This run uses the IHP SG13G2 PDK with a modified .lib file. The gates' delay, capacitance and power values were changed, so the results differ from those of the original IHP SG13G2. The other PDK files (.lef, .gds, wire RC) are unchanged.

--- src/rtl/fft_stage4_pkg.sv ---
// Shared constants and types for stage 4 of the 32-point SDF DIF FFT.
package fft_stage4_pkg;

  // Frame length and per-stage component widths.
  localparam int FFT_N    = 32;
  localparam int S3_OUT_W = 16;
  localparam int S4_OUT_W = 17;

  // Feedback delay depth, equal to the butterfly span of stage 4.
  localparam int S4_DLY   = 2;

  // Counter widths derived from the constants above.
  localparam int CNT_W    = $clog2(FFT_N);
  localparam int FLUSH_W  = $clog2(S4_DLY + 1);

  // Position of a sample inside its 4-sample group (cnt[1:0]).
  // The two low slots push inputs and emit the previous group's differences.
  // The two high slots emit sums and push differences.
  typedef enum logic [1:0] {
    SLOT_DIFF0 = 2'b00,
    SLOT_DIFF1 = 2'b01,
    SLOT_SUM0  = 2'b10,
    SLOT_SUM1  = 2'b11
  } slot_e;

endpackage

--- src/rtl/fft_stage4_bf2.sv ---
// Combinational radix-2 butterfly: sign-extends the new sample to the output
// width and forms head+new and head-new with one bit of growth headroom.
module fft_stage4_bf2 #(
  parameter int IN_W  = 16,
  parameter int OUT_W = 17
) (
  input  logic signed [OUT_W-1:0] a_r,
  input  logic signed [OUT_W-1:0] a_i,
  input  logic signed [IN_W-1:0]  b_r,
  input  logic signed [IN_W-1:0]  b_i,
  output logic signed [OUT_W-1:0] ext_r,
  output logic signed [OUT_W-1:0] ext_i,
  output logic signed [OUT_W-1:0] sum_r,
  output logic signed [OUT_W-1:0] sum_i,
  output logic signed [OUT_W-1:0] diff_r,
  output logic signed [OUT_W-1:0] diff_i
);

  // Sign extension of the incoming sample.
  assign ext_r = {{(OUT_W-IN_W){b_r[IN_W-1]}}, b_r};
  assign ext_i = {{(OUT_W-IN_W){b_i[IN_W-1]}}, b_i};

  // Butterfly; no rounding or saturation, the extra bit absorbs the growth.
  assign sum_r  = a_r + ext_r;
  assign sum_i  = a_i + ext_i;
  assign diff_r = a_r - ext_r;
  assign diff_i = a_i - ext_i;

endmodule

--- src/rtl/fft_stage4.sv ---
// Stage 4 of the 32-point pipelined SDF DIF FFT: 2-deep feedback delay line,
// span-2 butterfly and a trivial W4 twiddle (1 or -j).
// valid_i qualifies one input sample per clock and is frame-contiguous; valid_o
// qualifies one output sample per clock. There is no backpressure: the stage
// always accepts and always emits.
module fft_stage4
  import fft_stage4_pkg::*;
#(
  parameter int IN_W  = S3_OUT_W,
  parameter int OUT_W = S4_OUT_W
) (
  input  logic                    clk,
  input  logic                    rst,
  input  logic                    valid_i,
  input  logic signed [IN_W-1:0]  data_in_r,
  input  logic signed [IN_W-1:0]  data_in_i,
  output logic                    valid_o,
  output logic signed [OUT_W-1:0] data_out_r,
  output logic signed [OUT_W-1:0] data_out_i
);

  localparam int DLY = S4_DLY;

  logic [CNT_W-1:0]        cnt;
  logic [FLUSH_W-1:0]      flush;
  logic [DLY-1:0]          run_sr;
  logic                    run;
  logic                    last_flush;
  slot_e                   slot;

  logic signed [IN_W-1:0]  in_r;
  logic signed [IN_W-1:0]  in_i;
  logic signed [OUT_W-1:0] dl_r [DLY];
  logic signed [OUT_W-1:0] dl_i [DLY];
  logic signed [OUT_W-1:0] head_r;
  logic signed [OUT_W-1:0] head_i;
  logic signed [OUT_W-1:0] ext_r;
  logic signed [OUT_W-1:0] ext_i;
  logic signed [OUT_W-1:0] sum_r;
  logic signed [OUT_W-1:0] sum_i;
  logic signed [OUT_W-1:0] diff_r;
  logic signed [OUT_W-1:0] diff_i;
  logic signed [OUT_W-1:0] push_r;
  logic signed [OUT_W-1:0] push_i;
  logic signed [OUT_W-1:0] res_r;
  logic signed [OUT_W-1:0] res_i;

  // The stage advances on real samples and on the drain cycles after a stream.
  assign run        = valid_i | (flush != '0);
  assign last_flush = !valid_i && (flush == FLUSH_W'(1));
  assign slot       = slot_e'(cnt[1:0]);

  // Drain cycles feed zeros so the last two differences come out cleanly.
  assign in_r   = valid_i ? data_in_r : '0;
  assign in_i   = valid_i ? data_in_i : '0;
  assign head_r = dl_r[DLY-1];
  assign head_i = dl_i[DLY-1];

  fft_stage4_bf2 #(
    .IN_W  (IN_W),
    .OUT_W (OUT_W)
  ) u_bf2 (
    .a_r    (head_r),
    .a_i    (head_i),
    .b_r    (in_r),
    .b_i    (in_i),
    .ext_r  (ext_r),
    .ext_i  (ext_i),
    .sum_r  (sum_r),
    .sum_i  (sum_i),
    .diff_r (diff_r),
    .diff_i (diff_i)
  );

  // Select what enters the delay line and what leaves the stage this cycle.
  always_comb begin
    push_r = ext_r;
    push_i = ext_i;
    res_r  = head_r;
    res_i  = head_i;
    case (slot)
      SLOT_DIFF0: begin
        res_r = head_r;
        res_i = head_i;
      end
      SLOT_DIFF1: begin
        // (a+jb)*(-j) = b - ja; |diff| < 2^16 so the negation cannot wrap.
        res_r = head_i;
        res_i = -head_r;
      end
      SLOT_SUM0, SLOT_SUM1: begin
        res_r  = sum_r;
        res_i  = sum_i;
        push_r = diff_r;
        push_i = diff_i;
      end
      default: begin
        res_r = head_r;
        res_i = head_i;
      end
    endcase
  end

  // Sample counter, drain counter and output qualifier.
  always_ff @(posedge clk) begin
    if (rst) begin
      cnt     <= '0;
      flush   <= '0;
      run_sr  <= '0;
      valid_o <= 1'b0;
    end else begin
      // Held at DLY while samples arrive, then counts down after the stream ends.
      if (valid_i) begin
        flush <= FLUSH_W'(DLY);
      end else if (flush != '0) begin
        flush <= flush - FLUSH_W'(1);
      end
      // The final drain cycle re-aligns cnt to 0, also after a truncated frame.
      if (run) begin
        cnt <= last_flush ? '0 : cnt + CNT_W'(1);
      end
      run_sr  <= {run_sr[DLY-2:0], run};
      valid_o <= run & run_sr[DLY-1];
    end
  end

  // Feedback delay line: shifts one entry per run cycle.
  always_ff @(posedge clk) begin
    if (rst) begin
      for (int k = 0; k < DLY; k++) begin
        dl_r[k] <= '0;
        dl_i[k] <= '0;
      end
    end else if (run) begin
      dl_r[0] <= push_r;
      dl_i[0] <= push_i;
      for (int k = 1; k < DLY; k++) begin
        dl_r[k] <= dl_r[k-1];
        dl_i[k] <= dl_i[k-1];
      end
    end
  end

  // Registered outputs; they hold their last value while idle.
  always_ff @(posedge clk) begin
    if (rst) begin
      data_out_r <= '0;
      data_out_i <= '0;
    end else if (run) begin
      data_out_r <= res_r;
      data_out_i <= res_i;
    end
  end

endmodule

--- config.mk ---
export PLATFORM = ihp-sg13g2
export DESIGN_NAME = fft_stage4
export DESIGN_NICKNAME = d
export VERILOG_FILES = /design/src/rtl/fft_stage4_pkg.sv /design/src/rtl/fft_stage4_bf2.sv /design/src/rtl/fft_stage4.sv
export SDC_FILE = /design/constraint.sdc
export NUM_CORES = 1
export LEC_CHECK = 0
export BUFFER_PORTS_ARGS = -buffer_cell sg13g2_buf_2
export CAP_MARGIN = 40
export CELL_PAD_IN_SITES_DETAIL_PLACEMENT = 1
export CELL_PAD_IN_SITES_GLOBAL_PLACEMENT = 2
export CORE_ASPECT_RATIO = 0.5
export CORE_MARGIN = 35
export CORE_UTILIZATION = 39
export DETAILED_ROUTE_END_ITERATION = 12
export LIB_FILES = /design/modified/sg13g2_stdcell_typ_1p20V_25C.lib
export PLACE_DENSITY_LB_ADDON = 0.1
export SYNTH_ARGS = -nofsm -noshare
export SYNTH_HDL_FRONTEND = slang
export SYNTH_SLANG_ARGS = --single-unit
export TNS_END_PERCENT = 100
--- constraint.sdc ---
create_clock -name clk -period 2.4 [get_ports clk]
set_clock_uncertainty 0.05 [all_clocks]
set_input_delay 0.24 -clock clk [delete_from_list [all_inputs] [get_ports clk]]
set_output_delay 0.24 -clock clk [all_outputs]
set_load 0.01 [all_outputs]
--- ihp-sg13g2_excerpts/config.mk ---
# From ihp-sg13g2/config.mk (excerpt)
# The design's config.mk overrides what is set with ?=.
export DONT_USE_CELLS += \
sg13g2_lgcp_1 \
sg13g2_sighold \
sg13g2_slgcp_1 \
sg13g2_dfrbp_2
export IO_PLACER_V ?= Metal2
export IO_PLACER_H ?= Metal3
export MIN_ROUTING_LAYER    ?= Metal2
export MAX_ROUTING_LAYER    ?= Metal5
--- ihp-sg13g2_excerpts/tech.lef ---
# From ihp-sg13g2/lef/sg13g2_tech.lef (excerpt)
LAYER Metal1
  TYPE ROUTING ;
  DIRECTION HORIZONTAL ;
  PITCH 0.42 ;
  WIDTH 0.16 ;
END Metal1
LAYER Metal2
  TYPE ROUTING ;
  DIRECTION VERTICAL ;
  PITCH 0.48 ;
  WIDTH 0.20 ;
END Metal2
LAYER Metal3
  TYPE ROUTING ;
  DIRECTION HORIZONTAL ;
  PITCH 0.42 ;
  WIDTH 0.20 ;
END Metal3
LAYER Metal4
  TYPE ROUTING ;
  DIRECTION VERTICAL ;
  PITCH 0.48 ;
  WIDTH 0.20 ;
END Metal4
LAYER Metal5
  TYPE ROUTING ;
  DIRECTION HORIZONTAL ;
  PITCH 0.42 ;
  WIDTH 0.20 ;
END Metal5
# From ihp-sg13g2/lef/sg13g2_stdcell.lef (excerpt)
SITE CoreSite
  CLASS CORE ;
  SIZE 0.48 BY 3.78 ;
END CoreSite
--- ihp-sg13g2_excerpts/setRC.tcl ---
# From ihp-sg13g2/setRC.tcl (excerpt)
# kohm/um and pF/um, for estimates until the routed wires are extracted.
set_layer_rc -layer Metal2 -resistance 2.53519E-03 -capacitance 1.69121E-04
set_layer_rc -layer Metal3 -resistance 1.54329E-03 -capacitance 1.82832E-04
set_layer_rc -layer Metal4 -resistance 6.31424E-04 -capacitance 1.66454E-04
set_layer_rc -layer Metal5 -resistance 6.84051E-04 -capacitance 8.57431E-05
set_wire_rc -signal -resistance 2.07259E-03 -capacitance 1.73072E-04
set_wire_rc -clock -resistance 2.48603E-03 -capacitance 1.44812E-04
--- ihp-sg13g2_excerpts/modified/cells.lib ---
/* modified .lib (not the original values) */
/* Excerpt of the modified library that the flow read. Cells: for some kinds of gate, the type with
   the most total area after synthesis of run 1. It also covers part of the worst setup path after
   synthesis of run 1. Some of that path's arcs have their delay table, with only the index points
   near the path's slews and loads. Of an arc's conditions, only those that set its delay on the
   path are kept. Further tables are examples, with their first few index points only. Everything
   else is left out. */
/* /design/modified/sg13g2_stdcell_typ_1p20V_25C.lib (modified) */
library (sg13g2_stdcell_typ_1p20V_25C) {
  delay_model : table_lookup;
  capacitive_load_unit (1,pf);
  leakage_power_unit : "1pW";
  time_unit : "1ns";
  voltage_unit : "1V";
  input_threshold_pct_fall : 50;
  input_threshold_pct_rise : 50;
  nom_voltage : 1.2;
  output_threshold_pct_fall : 50;
  output_threshold_pct_rise : 50;
  slew_lower_threshold_pct_fall : 20;
  slew_lower_threshold_pct_rise : 20;
  slew_upper_threshold_pct_fall : 80;
  slew_upper_threshold_pct_rise : 80;
  power_lut_template (POWER_7x7ds1) {
    variable_1 : input_transition_time;
    variable_2 : total_output_net_capacitance;
  }
  lu_table_template (TIMING_DELAY_7x7ds1) {
    variable_1 : input_net_transition;
    variable_2 : total_output_net_capacitance;
  }
  power_lut_template (passive_POWER_7x1ds1) {
    variable_1 : input_transition_time;
  }
  cell (sg13g2_a21oi_1) {
    area : 9.072;
    cell_leakage_power : 155.689;
    pin (Y) {
      direction : "output";
      function : "!((A1*A2)+B1)";
      internal_power () {
        related_pin : "B1";
        rise_power (POWER_7x7ds1) {
          index_1 ("0.0186, 0.0966, 0.174");
          index_2 ("0.001, 0.0234, 0.039");
          values ( \
            "0.00218273, 0.00261823, 0.00257806", \
            "0.00212488, 0.00237601, 0.00242276", \
            "0.00227476, 0.0023015, 0.00235942" \
          );
        }
      }
    }
    pin (A1) {
      direction : "input";
      capacitance : 0.00265225;
    }
    pin (A2) {
      direction : "input";
      capacitance : 0.00268355;
    }
    pin (B1) {
      direction : "input";
      capacitance : 0.0025329;
    }
  }
  cell (sg13g2_a221oi_1) {
    area : 14.5152;
    pin (Y) {
      direction : "output";
      function : "!((A1*A2)+(B1*B2)+C1)";
      timing () {
        related_pin : "B1";
        timing_sense : negative_unate;
        timing_type : combinational;
        when : "(A1 * !A2 * B2 * !C1)";
        cell_rise (TIMING_DELAY_7x7ds1) {
          index_1 ("0.0186, 0.0966");
          index_2 ("0.001, 0.0234");
          values ( \
            "0.0801659, 0.248835", \
            "0.102568, 0.273798" \
          );
        }
      }
    }
    pin (A1) {
      direction : "input";
      capacitance : 0.00261056;
    }
    pin (A2) {
      direction : "input";
      capacitance : 0.00264217;
    }
    pin (B1) {
      direction : "input";
      capacitance : 0.00257359;
    }
    pin (B2) {
      direction : "input";
      capacitance : 0.00265812;
    }
    pin (C1) {
      direction : "input";
      capacitance : 0.00251319;
    }
  }
  cell (sg13g2_and2_1) {
    area : 9.072;
    cell_leakage_power : 141.738;
    pin (X) {
      direction : "output";
      function : "(A*B)";
      timing () {
        related_pin : "A";
        timing_sense : positive_unate;
        timing_type : combinational;
        cell_rise (TIMING_DELAY_7x7ds1) {
          index_1 ("0.0186, 0.0966, 0.174");
          index_2 ("0.001, 0.0234");
          values ( \
            "0.0430934, 0.0878033", \
            "0.0640167, 0.109359", \
            "0.0777472, 0.123627" \
          );
        }
      }
    }
    pin (A) {
      direction : "input";
      capacitance : 0.00183064;
    }
    pin (B) {
      direction : "input";
      capacitance : 0.00182601;
    }
  }
  cell (sg13g2_buf_1) {
    area : 7.2576;
    cell_leakage_power : 144.515;
    pin (X) {
      direction : "output";
      function : "A";
    }
    pin (A) {
      direction : "input";
      capacitance : 0.00194652;
    }
  }
  cell (sg13g2_buf_8) {
    area : 23.5872;
    pin (X) {
      direction : "output";
      function : "A";
      timing () {
        related_pin : "A";
        timing_sense : positive_unate;
        timing_type : combinational;
        cell_fall (TIMING_DELAY_7x7ds1) {
          index_1 ("0.0186, 0.0966");
          index_2 ("0.001, 0.1872, 0.312");
          values ( \
            "0.0687145, 0.140157, 0.179089", \
            "0.109216, 0.181977, 0.220975" \
          );
        }
      }
    }
    pin (A) {
      direction : "input";
      capacitance : 0.00736657;
    }
  }
  cell (sg13g2_dfrbpq_1) {
    area : 48.9888;
    cell_leakage_power : 1133.35;
    pin (Q) {
      direction : "output";
      function : "IQ";
      timing () {
        related_pin : "CLK";
        timing_sense : non_unate;
        timing_type : rising_edge;
        cell_rise (TIMING_DELAY_7x7ds1) {
          index_1 ("0.0186, 0.0966");
          index_2 ("0.001, 0.0234");
          values ( \
            "0.159438, 0.225987", \
            "0.197761, 0.264896" \
          );
        }
      }
    }
    pin (CLK) {
      direction : "input";
      capacitance : 0.00240962;
      internal_power () {
        rise_power (passive_POWER_7x1ds1) {
          index_1 ("0.0186, 0.0966");
          values ( \
            "0.00784323, 0.00756895" \
          );
        }
      }
    }
    pin (D) {
      direction : "input";
      capacitance : 0.00123507;
    }
    pin (RESET_B) {
      direction : "input";
      capacitance : 0.00442539;
    }
    ff (IQ,IQN) {
      clear : "RESET_B'";
      clocked_on : "CLK";
      next_state : "D";
    }
  }
  cell (sg13g2_inv_1) {
    area : 5.4432;
    cell_leakage_power : 91.3546;
    pin (Y) {
      direction : "output";
      function : "!(A)";
      timing () {
        related_pin : "A";
        timing_sense : negative_unate;
        timing_type : combinational;
        cell_rise (TIMING_DELAY_7x7ds1) {
          index_1 ("0.0186, 0.0966");
          index_2 ("0.001, 0.0234, 0.039");
          values ( \
            "0.0154235, 0.0636727, 0.0961028", \
            "0.0298751, 0.0955342, 0.129256" \
          );
        }
      }
    }
    pin (A) {
      direction : "input";
      capacitance : 0.00252336;
    }
  }
  cell (sg13g2_mux2_1) {
    area : 18.144;
    cell_leakage_power : 416.313;
    pin (X) {
      direction : "output";
      function : "(!S*A0)+(S*A1)";
      timing () {
        related_pin : "A1";
        timing_sense : positive_unate;
        timing_type : combinational;
        cell_fall (TIMING_DELAY_7x7ds1) {
          index_1 ("0.0186, 0.0966, 0.174");
          index_2 ("0.001, 0.0234");
          values ( \
            "0.0795347, 0.14085", \
            "0.105514, 0.167638", \
            "0.125213, 0.189081" \
          );
        }
      }
    }
    pin (A0) {
      direction : "input";
      capacitance : 0.00300299;
    }
    pin (A1) {
      direction : "input";
      capacitance : 0.00311538;
    }
    pin (S) {
      direction : "input";
      capacitance : 0.00545433;
    }
  }
  cell (sg13g2_nand2_1) {
    area : 7.2576;
    cell_leakage_power : 103.994;
    pin (Y) {
      direction : "output";
      function : "!(A*B)";
      timing () {
        related_pin : "A";
        timing_sense : negative_unate;
        timing_type : combinational;
        cell_rise (TIMING_DELAY_7x7ds1) {
          index_1 ("0.0186, 0.0966, 0.174");
          index_2 ("0.001, 0.0234");
          values ( \
            "0.0161298, 0.0616708", \
            "0.031031, 0.0919542", \
            "0.0384673, 0.115949" \
          );
        }
      }
      internal_power () {
        related_pin : "B";
        rise_power (POWER_7x7ds1) {
          index_1 ("0.0186, 0.0966, 0.174");
          index_2 ("0.001, 0.0234");
          values ( \
            "0.00168797, 0.00181564", \
            "0.00155596, 0.00169785", \
            "0.00165664, 0.00164448" \
          );
        }
      }
    }
    pin (A) {
      direction : "input";
      capacitance : 0.00277049;
    }
    pin (B) {
      direction : "input";
      capacitance : 0.002859;
    }
  }
  cell (sg13g2_nor2_1) {
    area : 7.2576;
    cell_leakage_power : 122.727;
    pin (Y) {
      direction : "output";
      function : "!(A+B)";
      timing () {
        related_pin : "A";
        timing_sense : negative_unate;
        timing_type : combinational;
        cell_rise (TIMING_DELAY_7x7ds1) {
          index_1 ("0.0186, 0.0966");
          index_2 ("0.001, 0.0234, 0.039");
          values ( \
            "0.0364947, 0.150438, 0.228546", \
            "0.0570812, 0.177515, 0.255885" \
          );
        }
      }
    }
    pin (A) {
      direction : "input";
      capacitance : 0.00279743;
    }
    pin (B) {
      direction : "input";
      capacitance : 0.00268554;
    }
  }
  cell (sg13g2_o21ai_1) {
    area : 9.072;
    cell_leakage_power : 244.415;
    pin (Y) {
      direction : "output";
      function : "!((A1+A2)*B1)";
      timing () {
        related_pin : "A1";
        timing_sense : negative_unate;
        timing_type : combinational;
        cell_rise (TIMING_DELAY_7x7ds1) {
          index_1 ("0.0186, 0.0966, 0.174");
          index_2 ("0.001, 0.0234");
          values ( \
            "0.0695152, 0.232572", \
            "0.0991622, 0.266273", \
            "0.118439, 0.295116" \
          );
        }
      }
    }
    pin (A1) {
      direction : "input";
      capacitance : 0.00306811;
    }
    pin (A2) {
      direction : "input";
      capacitance : 0.00303995;
    }
    pin (B1) {
      direction : "input";
      capacitance : 0.00292076;
    }
  }
  cell (sg13g2_or3_1) {
    area : 12.7008;
    cell_leakage_power : 229.215;
    pin (X) {
      direction : "output";
      function : "(A+B+C)";
    }
    pin (A) {
      direction : "input";
      capacitance : 0.00256829;
    }
    pin (B) {
      direction : "input";
      capacitance : 0.00250235;
    }
    pin (C) {
      direction : "input";
      capacitance : 0.00237905;
    }
  }
  cell (sg13g2_or4_1) {
    area : 14.5152;
    pin (X) {
      direction : "output";
      function : "(A+B+C+D)";
      timing () {
        related_pin : "B";
        timing_sense : positive_unate;
        timing_type : combinational;
        cell_fall (TIMING_DELAY_7x7ds1) {
          index_1 ("0.0186, 0.0966, 0.174");
          index_2 ("0.001, 0.0234");
          values ( \
            "0.128741, 0.190463", \
            "0.147574, 0.209408", \
            "0.161636, 0.223903" \
          );
        }
      }
    }
    pin (A) {
      direction : "input";
      capacitance : 0.00256197;
    }
    pin (B) {
      direction : "input";
      capacitance : 0.00247218;
    }
    pin (C) {
      direction : "input";
      capacitance : 0.00243975;
    }
    pin (D) {
      direction : "input";
      capacitance : 0.00235847;
    }
  }
  cell (sg13g2_tiehi) {
    area : 7.2576;
    cell_leakage_power : 88.2605;
    pin (L_HI) {
      direction : "output";
      function : "1";
    }
  }
  cell (sg13g2_xnor2_1) {
    area : 14.5152;
    cell_leakage_power : 200.61;
    pin (Y) {
      direction : "output";
      function : "!(A^B)";
      timing () {
        related_pin : "B";
        timing_sense : positive_unate;
        timing_type : combinational;
        when : "A";
        cell_rise (TIMING_DELAY_7x7ds1) {
          index_1 ("0.0186, 0.0966");
          index_2 ("0.001, 0.0234, 0.039");
          values ( \
            "0.060584, 0.120057, 0.158157", \
            "0.0892946, 0.150109, 0.188563" \
          );
        }
      }
    }
    pin (A) {
      direction : "input";
      capacitance : 0.0047223;
    }
    pin (B) {
      direction : "input";
      capacitance : 0.00427418;
    }
  }
}
Results with the modified .lib:
# == The excerpt's cells in the synthesized netlist of run 1 ==
# synth_cell_usage
lib_cell,n,area_um2
dfrbpq_1,109,5339.8
nand2_1,221,1603.9
a21oi_1,167,1515.0
nor2_1,172,1248.3
xnor2_1,77,1117.7
o21ai_1,103,934.4
buf_1,118,856.4
mux2_1,23,417.3
a221oi_1,25,362.9
and2_1,29,263.1
inv_1,41,223.2
or3_1,7,88.9
or4_1,2,29.0
buf_8,1,23.6
tiehi,1,7.3
other types (18),263,2853.5
all cells,1359,16884.3

# == Slew, load and delay along the worst setup path after synthesis of run 1 ==
# Ideal clock, no wire load.
# synth_path_start
path_type,register to register
launch_clk_at_ns,0.0000
# synth_path_arcs
lib_cell,pins,edge_in_out,input_transition_ns,load_cap_pF,arc_delay_ns
dfrbpq_1,CLK -> Q,rise -> rise,0.0000,0.0149,0.1915
buf_16,A -> X,rise -> rise,0.0720,0.0230,0.0939
and2_1,A -> X,rise -> rise,0.0243,0.0033,0.0492
buf_4,A -> X,rise -> rise,0.0181,0.0095,0.0845
a221oi_1,B1 -> Y,rise -> fall,0.0296,0.0088,0.0703
o21ai_1,A1 -> Y,fall -> rise,0.0838,0.0066,0.1362
and4_1,C -> X,rise -> rise,0.1096,0.0033,0.1146
buf_4,A -> X,rise -> rise,0.0266,0.0106,0.0905
nor4_2,B -> Y,rise -> fall,0.0311,0.0053,0.0339
or4_1,B -> X,fall -> fall,0.0310,0.0072,0.1489
buf_8,A -> X,fall -> fall,0.0395,0.0159,0.0853
a221oi_1,B1 -> Y,fall -> rise,0.0243,0.0026,0.0936
a221oi_1,B1 -> Y,rise -> fall,0.0867,0.0116,0.1031
o21ai_1,A1 -> Y,fall -> rise,0.1012,0.0121,0.1834
o21ai_1,A2 -> Y,rise -> fall,0.1639,0.0031,0.0881
mux2_1,A1 -> X,fall -> fall,0.0563,0.0026,0.0964
a22oi_1,B1 -> Y,fall -> rise,0.0285,0.0043,0.0676
xnor2_1,B -> Y,rise -> rise,0.0650,0.0027,0.0823
a21oi_1,A2 -> Y,rise -> fall,0.0538,0.0028,0.0544
nor2_1,A -> Y,fall -> rise,0.0392,0.0012,0.0431
# synth_capture
arrival_ns,1.9108
t_required_ns,2.2287
slack_ns,0.3179

Results with the modified .lib:
==> results.toml, run 1 <==
[yosys]
synth_area_sq_mm = 0.0169
synth-warning-count = 1
synth.avg_cell_area_sq_um = 12.4
ys.flop_type = "dfrbpq_1"
ys_types = 33
synth_area_leaders = "dfrbpq_1 (32%), nand2_1 (9.5%), a21oi_1 (9.0%)"
yosysSeqAreaShare = 0.316
netlist.area_leader.share = 0.316
ys_seq_elements = 109
yosysTopAreaCell = "dfrbpq_1"
synthCells = 1359

[global_route]
first_global_vias = 9868
track_usage = 0.0710
grt_pass1_wl_microns = 67200
antenna_found_initial = 0
grt_max_degree = 17
gr-total-overflow = 0

[floorplanning]
rows = 38
coreArea_sq_mm = 0.0422
dieHeight_microns = 217
initial_utilization = 0.400
io_pins = 70
die_area_sq_mm = 0.0791
dieWidth_microns = 364
tapCellCount = 0

[pwr]
seqPwrFrac = 0.500
swShare = 0.295
power.density_mw_per_mm2 = 200
p_sw_mw = 1.13
internal-power_mw = 2.69
combPwrFrac = 0.214
p_leak_nw = 2100
pwr-share-clk = 0.286
peakVddDrop_mv = 5.14

[setup_path]
critPathCaptureType = "flop"
crit_required_ps = 2450
critPathSlowestCell = "dfrbpq_2"
critPathKind = "reg2reg"
critPathMostFrequentCell = "a221oi_1"
path_cells = "nand2b_1 -> a221oi_1 -> a22oi_1 -> a221oi_1 -> buf_2 -> nor3_2 -> or3_1 -> a22oi_1 -> o21ai_1 -> a21oi_1 -> nor4_2 -> nand4_1 -> nand4_1 -> nand2_1 -> mux2_1 -> a221oi_1"
cp_slowest_stage_delay_ps = 240
crit_fanout = 6
crit_arrival_ps = 2300
cp-start-kind = "flop"

[routing]
first_pass_iters = 4
ant_nets = 0
routed_wl_microns = 43500
drc = 0
route.detailed.wl_per_inst_microns = 27.8
vias = 9408
drt_iter0_markers = 407
metal4_length_microns = 456
dr_wl_metal3_microns = 20100
viasPerCell = 6.02
wl_metal2_microns = 22900

[final_layout]
multi_input_area_sq_mm = 0.0102
num_antenna_cells = 0
drive_gt1_frac = 0.0698
seqCellArea_sq_mm = 0.00534
fill_cells = 3153
post-route-util = 0.451
syn_to_final_growth_pct = 12.8
layout.nets = 1596

[clock_network]
clk_latency_ps = 240
root_buffer = "buf_16"
cts_buffer_depth = 2
cts_buffers = 17
cts_sinks = 109
cts_tree = "done"
htree_levels = 4
clk_pin_slew_worst_paths_ps = 30

[timing]
fin_crit_sh = 0.939
drv_fanout = 1
min_period_ps = 2250
finalHoldViolations = 0
finalSetupViolCount = 0
tns_ps = 0
maxSlewViolCount = 0
rsz0062_at_grt = "no"
worst_pin_slew_ps = 361
fmaxAchievable_mhz = 444
max-slew-margin-rel = 0.856

[status]
run_status = "finished, violations left"
violations = "max-fanout violations"

[run]
cap_violations = 0

[worst_hold_path]
hp-class = "in2reg"

[placed_design]
dp_hpwl_microns = 36000
io_buffer_count = 69
place_congestion = 0.487
cell usage after synthesis, types with 6 or more instances:
master / number
nand2_1: 221
inv_1: 41
o21ai_1: 103
buf_1: 118
or2_1: 8
or3_1: 7
xor2_1: 20
mux2_1: 23
dfrbpq_1: 109
nand2b_1: 26
nand3_1: 31
a221oi_1: 25
a22oi_1: 14
nor3_1: 48
nor4_1: 6
nand3b_1: 12
buf_2: 16
and3_1: 10
xnor2_1: 77
and2_1: 29
nor2_1: 172
a21oi_1: 167
a21o_1: 18
nand4_1: 22
nor2b_1: 15
buf_4: 8
metal layers:
layer | vias to the layer above | part of all wire | GRT usage
Metal2 | 4374 | 0.53 | 0.164
Metal1 | 4924 | - | -
Metal3 | 106 | 0.46 | 0.124
Metal4 | 4 | 0.010 | 0
Metal5 | - | 0.0016 | 0
path summary, 6_finish.rpt:
kind,start,endpoint,slack [ps],depth (start not counted)
worst max-delay path,dl_i[0][17],dl_i[0][16],150,16
worst min-delay path,rst,data_out_i[4],130,2
worst max register to register,dl_i[0][17],dl_i[0][16],150,16
worst min register to register,run_sr[1],valid_o,190,1
metrics by stage:
stage | power, mW | instances | hold WS, ps | instance area, sq um | worst slack, ps
floorplan | 2.46 | 1467 | 173 | 17700 | 318
CTS | 3.86 | 1557 | 108 | 19000 | 68.3
detailed placement | 2.73 | 1537 | 184 | 18200 | 25.2
global route | 4.05 | 1562 | 101 | 19000 | 18.7
finish | 3.82 | 1562 | 134 | 19000 | 147
global placement | 2.71 | 1537 | 182 | 18200 | 138
final cells by class:
| class | instances | share of cell area |
|---|---|---|
| multi-input combinational | 1064 | 0.533 |
| sequential | 109 | 0.281 |
| timing repair buffer | 219 | 0.0914 |
| tie | 109 | 0.0415 |
| clock buffer | 17 | 0.0405 |
| inverter | 41 | 0.0117 |
| clock inverter | 3 | 0.000858 |
flip-flops by register name, summed over array words and instances (netlist names):
register / flops
cnt: 2
data_out_i: 17
data_out_r: 17
dl_i: 34
dl_r: 34
flush: 2
run_sr: 2
valid_o: 1
power by group through the flow:
stage	clock network (mW)	registers (mW)	logic, mW
finish	1.09	1.91	0.816
global route	1.20	1.92	0.933
CTS	1.14	1.91	0.815
detailed placement	0	1.92	0.811
floorplan	0	1.90	0.562
global placement	0	1.92	0.789
worst max-delay path: cells and delay by family (launching register included):
family,cells,cell delay [ps]
compound gates,7,790
buf+inv,1,120
flops,1,240
mux,1,110
simple gates,7,810
cells by family (layout without fill, tap and decap cells):
| family | count (synthesis) | count (layout) | synth area share |
|---|---|---|---|
| AND/OR/NAND/NOR | 615 | 615 | 0.301 |
| AO/OA/AOI/OAI | 329 | 329 | 0.191 |
| buffers and inverters | 185 | 280 | 0.0835 |
| flip-flops | 109 | 109 | 0.316 |
| XOR/XNOR | 97 | 97 | 0.0834 |
| multiplexers | 23 | 23 | 0.0247 |
| other | 1 | 109 | 0.000430 |
placed cells by master, fill, tap and decap left out, types with 31 or more instances in the layout:
master and instances:
nand2_1 221, nor2_1 172, a21oi_1 167, buf_1 136
tiehi 109, dfrbpq_1 108, o21ai_1 103, buf_2 83
xnor2_1 77, nor3_1 44, inv_1 44, nand3_1 31
repair_timing:
| action | CTS | global route |
|---|---|---|
| gates resized for setup | 0 | 5 |
| setup endpoints to repair | 0 | 10 |
| setup buffers | 0 | 5 |
| hold buffers | 0 | 0 |
No activity file was read; power rests on OpenSTA's default activity.
==> run 2: changes to the inputs <==
CTS_BUF_LIST = sg13g2_buf_8   (was unset)
Results with the modified .lib:
==> run 2 against run 1 <==
The run still ends with max-fanout violations unresolved. Sequential power about the same. Global-route usage is essentially flat. Power is 9.3% lower. Critical path depth stayed put. Wire length barely moved. Cell count barely moved. Sequential cell count stayed put.
==> results.toml, run 2 (synthesis results as in run 1) <==
[setup_path]
cp_slowest_stage_delay_ps = 240
crit_required_ps = 2470
critPathCaptureType = "flop"
crit_arrival_ps = 2340
critPathKind = "reg2reg"
crit_fanout = 6
path_cells = "nand2b_1 -> a221oi_1 -> a22oi_1 -> a221oi_1 -> buf_2 -> nor3_2 -> or3_1 -> a22oi_1 -> o21ai_1 -> a21oi_1 -> nor4_2 -> nand4_1 -> nand4_1 -> nand2_1 -> mux2_1 -> a221oi_1"
critPathSlowestCell = "dfrbpq_2"
critPathMostFrequentCell = "a221oi_1"
cp-start-kind = "flop"
path_buf_inv = 1
critPathTopFamily = "simple AND/OR/NAND/NOR gates"

[timing]
finalHoldViolations = 0
finalSetupViolCount = 0
maxSlewViolCount = 0
worst_pin_slew_ps = 359
max-slew-margin-rel = 0.857
fin_crit_sh = 0.945
min_period_ps = 2270
drv_fanout = 1
fin_ws_ps = 132
fmaxAchievable_mhz = 441

[routing]
vias = 9350
route.detailed.wl_per_inst_microns = 27.9
routed_wl_microns = 43500
first_pass_iters = 5
drt_iter0_markers = 426
ant_nets = 0
metal4_length_microns = 450
viasPerCell = 5.99
wl_metal2_microns = 23000
dr_wl_metal3_microns = 20100
drc = 0

[floorplanning]
dieHeight_microns = 217
dieWidth_microns = 364
io_pins = 70
initial_utilization = 0.400
coreArea_sq_mm = 0.0422
tapCellCount = 0
die_area_sq_mm = 0.0791
rows = 38

[placed_design]
dp_hpwl_microns = 36000
dp_cells = 1537
place_congestion = 0.487
dpl_worst_slack_ps = 25.2
io_buffer_count = 69

[final_layout]
drive_gt1_frac = 0.0698
num_antenna_cells = 0
final_cell_mix = "nand2_1 (221), nor2_1 (172), a21oi_1 (167)"
post-route-util = 0.442
fin_cells = 1561
layout.nets = 1595
layout_commonest_cell = "nand2_1"
reg_top3 = "dl_i: 34 flops, dl_r: 34 flops"
syn_to_final_growth_pct = 10.5

[clock_network]
cts_tree = "done"
clk_latency_ps = 260
cts_sinks = 109
clk_pin_slew_worst_paths_ps = 40
cts_buffer_depth = 2
root_buffer = "buf_8"
htree_levels = 4
cts_buffers = 17

[global_route]
antenna_found_initial = 0
grt_max_degree = 17
first_global_vias = 9862
track_usage = 0.0709
grt_pass1_wl_microns = 67200
gr-total-overflow = 0

[pwr]
internal-power_mw = 2.40
p_sw_mw = 1.06
swShare = 0.306
pwr-share-clk = 0.214
power.density_mw_per_mm2 = 185
finalPower_mw = 3.46
seqPwrFrac = 0.550
combPwrFrac = 0.236
peakVddDrop_mv = 5.19
p_leak_nw = 2120

[status]
violations = "max-fanout violations"
run_status = "finished, violations left"

[worst_hold_path]
hp-class = "in2reg"

[run]
cap_violations = 0
==> run 2: stage by stage <==
stage / area, sq um / hold slack, ps / setup TNS (ps)
2_1_floorplan: 17700 / 173 / 0
3_3_place_gp: 18200 / 182 / 0
3_5_place_dp: 18200 / 184 / 0
4_1_cts: 18600 / 89.9 / 0
5_1_grt: 18700 / 84.1 / -4.90
6_report: 18700 / 115 / 0
==> run 2: layer usage <==
metal   track usage  vias up  part of all wire
Metal5            0        -           0.00032
Metal2        0.164     4324              0.53
Metal1            -     4919                 -
Metal4            0        2             0.010
Metal3        0.124      105              0.46
==> run 2: power by group through the flow <==
stage / Sequential, mW / Clock [mW] / Combinational, mW
6_report: 1.90 / 0.742 / 0.817
5_1_grt: 1.91 / 0.847 / 0.932
4_1_cts: 1.90 / 0.781 / 0.815
3_5_place_dp: 1.92 / 0 / 0.811
3_3_place_gp: 1.92 / 0 / 0.789
2_1_floorplan: 1.90 / 0 / 0.562
==> run 2: final cells by class <==
type | instances | area (sq um)
Fill cell | 3189 | 23500
Multi-Input combinational cell | 1064 | 10200
Sequential cell | 109 | 5340
Timing Repair Buffer | 218 | 1730
Tie cell | 109 | 791
Clock buffer | 17 | 401
Inverter | 41 | 223
Clock inverter | 3 | 16.3
==> run 2: worst paths after layout <==
check | start | slack, ps | to | cells after the start
worst max-delay path | dl_i[0][17] | 130 | dl_i[0][16] | 16
worst min-delay path | rst | 110 | data_out_i[4] | 2
worst max register to register | dl_i[0][17] | 130 | dl_i[0][16] | 16
worst min register to register | run_sr[1] | 190 | valid_o | 1
==> run 2: timing repair <==
item,CTS,global route
endpoints found under the hold margin,0,0
endpoints found under the setup margin,0,10
resized for setup,0,5
hold buffers,0,0
setup buffers,0,4
==> run 3: changes to the inputs <==
PLACE_DENSITY = 0.85   (was unset)
PLACE_DENSITY_LB_ADDON = unset   (was 0.1)
Results with the modified .lib:
==> run 3 against run 2 <==
Sequential cell count unchanged. Die area is the same. Final area is 0.17% higher. Critical endpoint unchanged. The run still ends with max-fanout violations unresolved. Critical path depth decreased by 1. Worst hold slack improved by 57 ps. First-iteration DRC count rose by 18%. Largest cell class unchanged.
==> results.toml, run 3 (synthesis results as in run 1) <==
[status]
run_status = "finished, violations left"
violations = "max-fanout violations"

[routing]
first_pass_iters = 4
drc = 0
viasPerCell = 6.05
ant_nets = 0
routed_wl_microns = 43500
vias = 9482
drt_iter0_markers = 503
route.detailed.wl_per_inst_microns = 27.7

[pwr]
pwr-share-clk = 0.216
p_sw_mw = 1.07
peakVddDrop_mv = 22.0
swShare = 0.308
p_leak_nw = 2090
combPwrFrac = 0.235
power.density_mw_per_mm2 = 186
finalPower_mw = 3.47
internal-power_mw = 2.40
seqPwrFrac = 0.549

[timing]
drv_fanout = 1
min_period_ps = 2290
max-slew-margin-rel = 0.886
hold_ws_ps = 172
maxSlewViolCount = 0
worst_pin_slew_ps = 285
finalHoldViolations = 0
fmaxAchievable_mhz = 436
finalSetupViolCount = 0
fin_crit_sh = 0.955

[setup_path]
crit_required_ps = 2470
critPathCaptureType = "flop"
cp-start-kind = "flop"
crit_fanout = 8
crit_arrival_ps = 2360
critPathKind = "reg2reg"

[clock_network]
clk_pin_slew_worst_paths_ps = 40
cts_buffers = 17
clk_latency_ps = 270
htree_levels = 4
cts_tree = "done"
root_buffer = "buf_8"
cts_buffer_depth = 2
cts_sinks = 109

[global_route]
track_usage = 0.0705
gr-total-overflow = 0
grt_max_degree = 17
antenna_found_initial = 0
first_global_vias = 9814
grt_pass1_wl_microns = 66700

[floorplanning]
initial_utilization = 0.400
io_pins = 70
dieWidth_microns = 364
die_area_sq_mm = 0.0791
dieHeight_microns = 217
coreArea_sq_mm = 0.0422
tapCellCount = 0
rows = 38

[final_layout]
syn_to_final_growth_pct = 10.7
drive_gt1_frac = 0.0651
fill_cells = 3243
layout.nets = 1602
num_antenna_cells = 0
layout_commonest_cell = "nand2_1"
reg_top3 = "dl_i: 34 flops, dl_r: 34 flops"
final_cell_mix = "nand2_1 (221), nor2_1 (172), a21oi_1 (167)"

[placed_design]
io_buffer_count = 69
place_congestion = 0.480
dp_hpwl_microns = 35700

[run]
cap_violations = 0

[worst_hold_path]
hp-class = "in2reg"
run 3: final cells by class:
class | count | area, sq um | share of cell area
Clock buffer | 17 | 401 | 0.0214
Sequential cell | 109 | 5340 | 0.286
Tie cell | 109 | 791 | 0.0423
Timing Repair Buffer | 225 | 1770 | 0.0948
Clock inverter | 3 | 16.3 | 0.000874
Inverter | 41 | 223 | 0.0119
Multi-Input combinational cell | 1064 | 10100 | 0.543
run 3: metrics by stage:
step | TNS [ps] | area [sq um] | util | setup slack, ps | cells
2_1_floorplan | 0 | 17700 | - | 318 | 1467
3_3_place_gp | 0 | 18200 | 0.431 | 150 | 1538
3_5_place_dp | 0 | 18200 | 0.431 | 45.8 | 1538
4_1_cts | 0 | 18600 | 0.441 | 32.9 | 1558
5_1_grt | -47.2 | 18700 | 0.443 | -47.2 | 1568
6_report | 0 | 18700 | 0.443 | 109 | 1568
run 3: power by group through the flow:
stage,Combinational [mW],Clock (mW),Sequential (mW)
after floorplan,0.562,0,1.90
after global placement,0.775,0,1.92
after detailed placement,0.805,0,1.93
after CTS,0.810,0.789,1.91
after global routing,0.926,0.858,1.92
final,0.818,0.750,1.91
run 3: path summary, 6_finish.rpt:
kind	start	endpoint	slack [ps]	depth (start not counted)
worst max-delay path	dl_i[0][17]	dl_i[0][16]	110	15
worst min-delay path	rst	dl_r[0][16]	170	4
worst max register to register	dl_i[0][17]	dl_i[0][16]	110	15
worst min register to register	run_sr[1]	valid_o	190	1
run 3: timing repair:
| action | in CTS | in global routing |
|---|---|---|
| setup buffers | 0 | 10 |
| gates resized for setup | 0 | 4 |
| hold buffers | 0 | 0 |
| endpoints found under the setup margin | 0 | 11 |
run 3: critical path, stage by stage, from the launching register on:
cell and delay, ps:
dfrbpq_2 240, nand2b_2 110, a221oi_1 130, a22oi_1 130, a221oi_1 260, nor3_2 90
or3_1 150, a22oi_1 90, o21ai_1 120, nand3_1 70, o21ai_1 130, nand4_1 60
nand4_1 170, nand2_1 90, mux2_1 140, a221oi_1 130
run 3: per-layer routing:
metal,share of wire,vias to the layer above,global-route usage,wire [microns]
Metal3,0.44,180,0.117,19200
Metal5,0.00016,-,0,7
Metal2,0.54,4369,0.169,23600
Metal4,0.017,2,0.000367,747
Metal1,-,4931,-,-
